--- src/rtl/store_buffer_if.sv ---
// store_buffer_if: MEM-stage store/load handshake into the store buffer
interface store_buffer_if;
  logic        st_valid;
  logic [31:0] st_addr;
  logic [31:0] st_data;
  logic [31:0] st_pc;
  logic        st_ready;
  logic        ld_valid;
  logic [31:0] ld_addr;
  logic [31:0] ld_data;
  logic        ld_hit;
  modport master (
    output st_valid, st_addr, st_data, st_pc, ld_valid, ld_addr,
    input  st_ready, ld_data, ld_hit
  );
  modport slave (
    input  st_valid, st_addr, st_data, st_pc, ld_valid, ld_addr,
    output st_ready, ld_data, ld_hit
  );
endinterface

--- src/rtl/store_buffer.sv ---
// store_buffer: FIFO of full-word stores draining to data memory, with youngest-match load forwarding
module store_buffer #(
  parameter int DEPTH = 4
) (
  input  logic                     clk,
  input  logic                     reset,
  store_buffer_if.slave            sb,
  output logic [31:0]              dm_addr,
  output logic [31:0]              dm_wdata,
  output logic                     dm_wren,
  output logic [31:0]              dm_pc4,
  input  logic [31:0]              dm_rd,
  output logic                     empty,
  output logic [$clog2(DEPTH):0]   count
);
  localparam int AW = $clog2(DEPTH);
  logic [AW-1:0] head_q, head_d, tail_q, tail_d;
  logic [AW:0]   count_q, count_d;
  logic [11:0]   addr_q [DEPTH];
  logic [11:0]   addr_d [DEPTH];
  logic [31:0]   data_q [DEPTH];
  logic [31:0]   data_d [DEPTH];
  logic [31:0]   pc_q   [DEPTH];
  logic [31:0]   pc_d   [DEPTH];
  logic          push, pop, hit;
  logic [31:0]   fwd;
  logic          unused_st_addr;
  assign unused_st_addr = ^{sb.st_addr[31:14], sb.st_addr[1:0]};
  // Port arbitration (loads win), push/pop and next pointer/entry state
  always_comb begin
    empty       = count_q == '0;
    count       = count_q;
    sb.st_ready = count_q != (AW+1)'(DEPTH);
    push        = sb.st_valid && sb.st_ready;
    dm_wren     = !sb.ld_valid && !empty;
    pop         = dm_wren;
    dm_addr     = sb.ld_valid ? sb.ld_addr : {18'b0, addr_q[head_q], 2'b00};
    dm_wdata    = data_q[head_q];
    dm_pc4      = empty ? '0 : pc_q[head_q] + 32'd4;
    head_d      = head_q + AW'(pop);
    tail_d      = tail_q + AW'(push);
    count_d     = count_q + (AW+1)'(push) - (AW+1)'(pop);
    addr_d      = addr_q;
    data_d      = data_q;
    pc_d        = pc_q;
    if (push) begin
      addr_d[tail_q] = sb.st_addr[13:2];
      data_d[tail_q] = sb.st_data;
      pc_d[tail_q]   = sb.st_pc;
    end
  end
  // Forwarding: scan oldest to youngest so the last valid match wins
  always_comb begin
    hit = 1'b0;
    fwd = dm_rd;
    for (int k = 0; k < DEPTH; k++) begin
      if ((AW+1)'(k) < count_q && addr_q[head_q + AW'(k)] == sb.ld_addr[13:2]) begin
        hit = 1'b1;
        fwd = data_q[head_q + AW'(k)];
      end
    end
    sb.ld_hit  = hit && sb.ld_valid;
    sb.ld_data = fwd;
  end
  // Pointers and occupancy; reset discards all pending stores
  always_ff @(posedge clk or negedge reset) begin
    if (!reset) begin
      head_q  <= '0;
      tail_q  <= '0;
      count_q <= '0;
    end else begin
      head_q  <= head_d;
      tail_q  <= tail_d;
      count_q <= count_d;
    end
  end
  // Entry storage needs no reset; occupancy alone decides validity
  always_ff @(posedge clk) begin
    addr_q <= addr_d;
    data_q <= data_d;
    pc_q   <= pc_d;
  end
endmodule

--- src/flat_wrapper.sv ---
// flat-port wrapper written by rule: the top's interface ports become plain ports
module store_buffer_flat 
#(
  parameter int DEPTH = 4
)
  (clk, reset, dm_addr, dm_wdata, dm_wren, dm_pc4, dm_rd, empty, count, sb_st_valid, sb_st_addr, sb_st_data, sb_st_pc, sb_ld_valid, sb_ld_addr, sb_st_ready, sb_ld_data, sb_ld_hit);
  store_buffer_if sb_i ();
  input  logic clk;
  input  logic reset;
  output logic [31:0] dm_addr;
  output logic [31:0] dm_wdata;
  output logic dm_wren;
  output logic [31:0] dm_pc4;
  input  logic [31:0] dm_rd;
  output logic empty;
  output logic [$clog2(DEPTH):0] count;
  input wire logic [$bits(sb_i.st_valid)-1:0] sb_st_valid;
  input wire logic [$bits(sb_i.st_addr)-1:0] sb_st_addr;
  input wire logic [$bits(sb_i.st_data)-1:0] sb_st_data;
  input wire logic [$bits(sb_i.st_pc)-1:0] sb_st_pc;
  input wire logic [$bits(sb_i.ld_valid)-1:0] sb_ld_valid;
  input wire logic [$bits(sb_i.ld_addr)-1:0] sb_ld_addr;
  output wire logic [$bits(sb_i.st_ready)-1:0] sb_st_ready;
  output wire logic [$bits(sb_i.ld_data)-1:0] sb_ld_data;
  output wire logic [$bits(sb_i.ld_hit)-1:0] sb_ld_hit;
  assign sb_i.st_valid = sb_st_valid;
  assign sb_i.st_addr = sb_st_addr;
  assign sb_i.st_data = sb_st_data;
  assign sb_i.st_pc = sb_st_pc;
  assign sb_i.ld_valid = sb_ld_valid;
  assign sb_i.ld_addr = sb_ld_addr;
  assign sb_st_ready = sb_i.st_ready;
  assign sb_ld_data = sb_i.ld_data;
  assign sb_ld_hit = sb_i.ld_hit;
  store_buffer #(.DEPTH(DEPTH)) u_core (.clk(clk), .reset(reset), .sb(sb_i), .dm_addr(dm_addr), .dm_wdata(dm_wdata), .dm_wren(dm_wren), .dm_pc4(dm_pc4), .dm_rd(dm_rd), .empty(empty), .count(count));
endmodule
--- config.mk ---
export PLATFORM = ihp-sg13g2
export DESIGN_NAME = store_buffer_flat
export DESIGN_NICKNAME = d
export VERILOG_FILES = /design/src/rtl/store_buffer_if.sv /design/src/rtl/store_buffer.sv /design/src/flat_wrapper.sv
export SDC_FILE = /design/constraint.sdc
export NUM_CORES = 1
export LEC_CHECK = 0
export BUFFER_PORTS_ARGS = -buffer_cell sg13g2_buf_4
export CAP_MARGIN = 0
export CORE_UTILIZATION = 53
export DETAILED_ROUTE_END_ITERATION = 6
export PLACE_DENSITY = 0.81
export SYNTH_ARGS = -nofsm -noshare
export SYNTH_HDL_FRONTEND = slang
export SYNTH_SLANG_ARGS = --single-unit
--- constraint.sdc ---
create_clock -name clk -period 2 [get_ports clk]
set_input_delay 0.3 -clock clk [delete_from_list [all_inputs] [get_ports clk]]
set_output_delay 0.3 -clock clk [all_outputs]
set_load 0.02 [all_outputs]
Yosys cells after proc, flatten, opt, wreduce, memory -nomap -nowiden
Index checks and enable logic that the tools add are counted.
- register bits: 311
- bits of input ports: 164
- logic and storage cells: 98
- magnitude comparators: 10
- bitwise logic cells: 5
- equality and inequality tests: 5
- multiplexer cells: 44
- add/subtract/negate cells: 8
- reduce and logical (&&, ||, !) cells: 11
- operators by type and width (kind ; number):
    32-bit 2-to-1 mux ; 17
    32-bit binary-select mux with 2-bit select ; 5
    128-bit bitwise mux ; 2
    12-bit 2-to-1 mux ; 9
    12-bit binary-select mux with 2-bit select ; 4
    32-bit demux with 2-bit select ; 1
    48-bit bitwise mux ; 1
    12-bit == test ; 4
    32-bit by 3-bit adder with 32-bit output (second input constant) ; 1
    12-bit demux with 2-bit select ; 1
    3-bit >= comparator (second input constant) ; 5
    2-bit NOT with 3-bit output ; 5
    1-bit logical AND ; 8
    1-bit by 3-bit < comparator with 1-bit output (first input constant) ; 2
    2-bit by 3-bit < comparator with 1-bit output (first input constant) ; 2
    2-bit by 1-bit adder with 2-bit output ; 2
    2-bit adder (second input constant) ; 2
    1-bit 2-to-1 mux ; 4
    3-bit by 1-bit adder with 3-bit output ; 1
    3-bit logical NOT ; 1
    3-bit by 1-bit < comparator with 1-bit output (second input constant) ; 1
    3-bit inequality test (second input constant) ; 1
    3-bit by 1-bit subtractor with 3-bit output ; 1
    2-bit by 1-bit adder with 2-bit output (second input constant) ; 1
    1-bit logical NOT ; 2

Depth between registers and ports, before layout
- word-level depth: 11
- depth in mapped cells: 14
- mapped depth without buffers: 8

Worst setup path before layout
No wires, ideal clock.
- path type: register -> output
- from: register u_core.head_q[1]
- to: output sb_ld_data[24]
- path slack: -52 ps
- required time: 1700 ps
- stages on the path, launching flop included: 13
- data arrival time: 1752 ps
- cells stage by stage: dfrbpq_1 buf_8 buf_16 buf_4 buf_4 buf_2 buf_2 buf_2 mux2_1 mux2_1 mux2_1 or2_1 a21o_1
- elaborated cells between the ends (all ways): 43
- RTL lines (item ; RTL line ; text):
    start, declared ; store_buffer.sv:17 ; logic [AW-1:0] head_q, head_d, tail_q, tail_d;
    start signal, assigned ; store_buffer.sv:68 ; head_q <= '0;
    start signal, assigned ; store_buffer.sv:72 ; head_q <= head_d;
    2-bit NOT with 3-bit output ; - ;
    32-bit binary-select mux with 2-bit select ; - ;
    32-bit 2-to-1 mux (2 in series) ; - ;
    named net dm_wdata[24] ; flat_wrapper.sv:11 ; output logic [31:0] dm_wdata;
    32-bit 2-to-1 mux (4 in series) ; store_buffer.sv:57 ; if ((AW+1)'(k) < count_q && addr_q[head_q + AW'(k)] == sb.ld_addr[13:2]) begin
    end, declared ; flat_wrapper.sv:24 ; output wire logic [$bits(sb_i.ld_data)-1:0] sb_ld_data;
The timed path passes the listed nets, and every way through them passes these cells. The select of a mux whose other input is x is not followed.

Worst setup path in the final report
- from: register u_core.head_q[1]
- to: output sb_ld_data[14]
- longest elaborated chain between the ends: 10
- elaborated cells between the ends (all ways): 43
- RTL lines (item ; RTL line):
    2-bit by 1-bit adder with 2-bit output / 2-bit NOT with 3-bit output (equally long branches) ; store_buffer.sv:57, store_buffer.sv:59
    2-bit NOT with 3-bit output (not written as such) / 12-bit binary-select mux with 2-bit select (equally long branches) ; store_buffer.sv:57, store_buffer.sv:59
    12-bit binary-select mux with 2-bit select / 12-bit 2-to-1 mux (equally long branches) ; store_buffer.sv:57
    12-bit 2-to-1 mux (not written as such) ; store_buffer.sv:57
    12-bit 2-to-1 mux (not written as such) / 12-bit == test (equally long branches) ; store_buffer.sv:57
    12-bit == test / 1-bit logical AND (equally long branches) ; store_buffer.sv:57
    1-bit logical AND / 32-bit 2-to-1 mux (equally long branches) ; store_buffer.sv:57
    32-bit 2-to-1 mux (2 in series) ; store_buffer.sv:57
    32-bit 2-to-1 mux (*) ; store_buffer.sv:57
Mark *: on every way between the ends. The rest lies on a longest branch, timed or not. The select of a mux whose other input is x is not followed.

==> out/metrics.csv <==
stage,metric,value,unit
min_path,Hold WC Path Type,in -> reg,
sta,minimum clock period,2.66,ns
grt,vias in the first global route,16600,
sta,RSZ-0062 raised after global routing,yes,
synth,synth warn,1,
routing,"wirelength, routed",81800,µm
synth,XOR/XNOR Fraction of Synth Area,0.0335,
synth,syn_area_per_cell,19.4,µm²
critical_path,Critical Path Start Type,register,
critical_path,Worst Setup SP,u_core.head_q[1],
synth,Simple-Gate Fraction of Synth Area,0.0943,
placed_design,GP Congestion,0.572,
cells_and_area,Post-layout nets,2912,
routing,DRC violations left,0,
placed_design,I/O Buffers,278,
synth,#FFs+latches synth,311,
sta,f_max,376,MHz
clock_network,CTS Buf Count,48,
critical_path,worst path required time,1.70,ns
sta,Worst-Margin Slew,0.392,ns
die,core area,65000,µm²
clock_network,clock sink count,311,
sta,Worst Clk Skew,0.0105,ns
cells_and_area,share of layout cells above drive strength 1,0.198,
cells_and_area,Ant. Diodes,0,
clock_network,Longest Clk Path Bufs,3,
die,die width,292,µm
sta,Tcrit/Tclk final,1.33,
grt,Tot GR Track Use,0.120,
critical_path,Worst Setup Path Type,reg -> out,
synth,Syn Inst Count,1808,
die,full die area,85400,µm²
pwr,power per cell area,801,nW/µm²
synth,Synth area leader,dfrbpq_1,
flow_run,max-cap violations,0,
sta,"Setup violations, final",59,
synth,count of different cell masters after synthesis,35,
critical_path,Crit Path Max Fanout,7,
synth,leading cell type by number of instances after synthesis,mux2_1,
synth,"top cells by area, synth","dfrbpq_1 (43%), mux2_1 (28%), mux4_1 (3.7%)",
pwr,leakage power,1.54,µW
cells_and_area,area of the multi-input gates,18500,µm²
placed_design,HPWL Detailed,62000,µm
critical_path,CP endpoint kind,output pin,
sta,WHS,0.191,ns
clock_network,# H-tree levels,3,
sta,"Hold Violations, Final",0,
run_status,failing checks,setup timing,
cells_and_area,Synth-to-Final Area Change,36.5,%
min_path,hold path start,sb_st_data[19],
clock_network,clock-pin transition on the worst setup and hold timing paths,0.03,ns
synth,top-area cell type share of the netlist area,0.434,
clock_network,clock latency on the worst-skew pair,0.31,ns
sta,max-fanout violation count,0,
die,Cell Rows,67,
routing,Routed WL per cell,29.7,µm
grt,first-pass GRT wire length,122000,µm
cells_and_area,number of fillers in the final layout,2601,
sta,TNS Setup,-31.70,ns
synth,largest family of logic cells by synthesized area,multiplexers,
run_status,status,finished with violations,
die,Die Ht,292,µm
critical_path,reg2reg start,u_core.count[1],
critical_path,worst-case reg-to-reg path depth,8,
synth,post-synthesis mux area share,0.317,
die,Tap Cells,0,
sta,Slew HR,0.844,
placed_design,Place WS,-0.426,ns
synth,Mapped Area,35100,µm²
routing,routed vias,16400,
die,I/O pins,299,
routing,via density per instance,5.96,
synth,post-synthesis compound-gate area fraction,0.0756,
routing,Initial DRC Count,1114,
cells_and_area,Reg area,15200,µm²
clock_network,CTS tree,done,
die,Starting Density,0.539,
synth,commonest cells in the synthesized netlist,"mux2_1 (542), dfrbpq_1 (311), nand2_1 (154), o21ai_1 (116), buf_1 (111)",
min_path,Hold Path Depth,2,
clock_network,hold_buf cts,0,
clock_network,Root Driver,buf_8,
routing,post-route ant nets,0,
sta,final setup margin,-0.661,ns
pwr,Max VDD drop,14.2,mV
critical_path,Worst Path Arrival,2.36,ns
sta,Final Max Tran Viols,0,
grt,GRT Residual Overflow,0,
routing,Pre-antenna DRT Iters,5,
synth,Synth Flop Type,dfrbpq_1,
grt,initial antenna violation count,0,
synth,sequential area share after synthesis,0.434,
grt,largest net degree at the start of global routing,9,
==> flip-flops by register name, indices dropped and copies added, names as in the netlist <==
| name | flops |
|---|---|
| u_core.addr_q | 48 |
| u_core.count | 3 |
| u_core.data_q | 128 |
| u_core.head_q | 2 |
| u_core.pc_q | 128 |
| u_core.tail_q | 2 |
==> repair_timing <==
item | CTS | global route
setup buffers | 33 | 34
pin swaps | 39 | 40
resized for setup | 136 | 97
setup endpoints to repair | 94 | 93
==> power breakdown <==
group	total [µW]	internal [µW]	switching, µW
combinational	19000	10600	8410
clock	5080	3230	1850
sequential	14200	12800	1450
total	38300	26600	11700
==> kinds of logic (layout without fill, tap and decap cells) <==
group | after synthesis | after routing
mux | 576 | 576
xor+xnor | 81 | 81
buf+inv | 180 | 817
compound gates | 265 | 265
other cells | 1 | 304
flops | 311 | 311
simple gates | 394 | 394
==> path summary, 6_finish.rpt <==
path                       slack (ns)                end
min reg2reg                      0.32   u_core.pc_q[123]
max                             -0.66     sb_ld_data[14]
min                              0.19  u_core.data_q[51]
max reg2reg                      0.18   u_core.pc_q[125]
max in group asynchronous        1.77   u_core.tail_q[0]
min in group asynchronous        0.20   u_core.head_q[0]
==> layout by cell type, fill, tap and decap left out, types with 2 or more instances in the layout <==
cell	instances
xnor2_1	64
nand2_1	147
nand3_1	10
o21ai_1	116
nor2b_1	38
nor3_2	2
xor2_1	17
nor2_1	28
nand2b_1	35
buf_4	278
and4_1	3
dfrbpq_2	2
mux2_1	538
mux2_2	4
or3_1	2
dfrbpq_1	309
a21oi_1	80
buf_2	62
and2_1	23
or2_1	38
nor3_1	9
nand2_2	7
a21o_1	64
nand4_1	11
buf_1	299
mux4_1	34
inv_1	24
buf_8	87
nor2_2	24
nor4_2	9
nand3b_1	2
buf_16	66
a22oi_1	3
tiehi	304
a221oi_1	2
==> area by class of cell <==
cell class | count | area share
sequential | 311 | 0.318
timing repair buffer | 743 | 0.204
tie | 304 | 0.0461
inverter | 24 | 0.00277
clock buffer | 49 | 0.0423
clock inverter | 1 | 0.000114
multi-input combinational | 1316 | 0.386
==> routing by layer <==
metal | global-route usage | share of wire | wire length, µm
Metal3 | 0.177 | 0.40 | 32800
Metal2 | 0.314 | 0.56 | 45900
Metal5 | 0.0000404 | 0.00050 | 41
Metal4 | 0.00376 | 0.037 | 3060
==> worst max-delay path: stages, from the launching register on <==
cell and delay, ns:
dfrbpq_2 0.22, buf_8 0.11, buf_16 0.08, mux2_1 0.18
buf_2 0.11, a22oi_1 0.15, o21ai_1 0.09, nor4_2 0.14
nand4_1 0.21, buf_4 0.17, buf_16 0.09, buf_2 0.07
nand2b_1 0.08, o21ai_1 0.13, a21o_1 0.13, buf_8 0.09
==> stage by stage <==
step           utilization  area, µm²  power (µW)  instances
2_1_floorplan            -      37300       25000       2111
6_report             0.736      47900       38300       2748
4_1_cts              0.722      47000       37100       2722
3_3_place_gp         0.674      43800       30600       2641
3_5_place_dp         0.674      43800       31300       2641
5_1_grt              0.736      47900       40100       2748
Note: power is estimated with default switching activity, not from simulation.
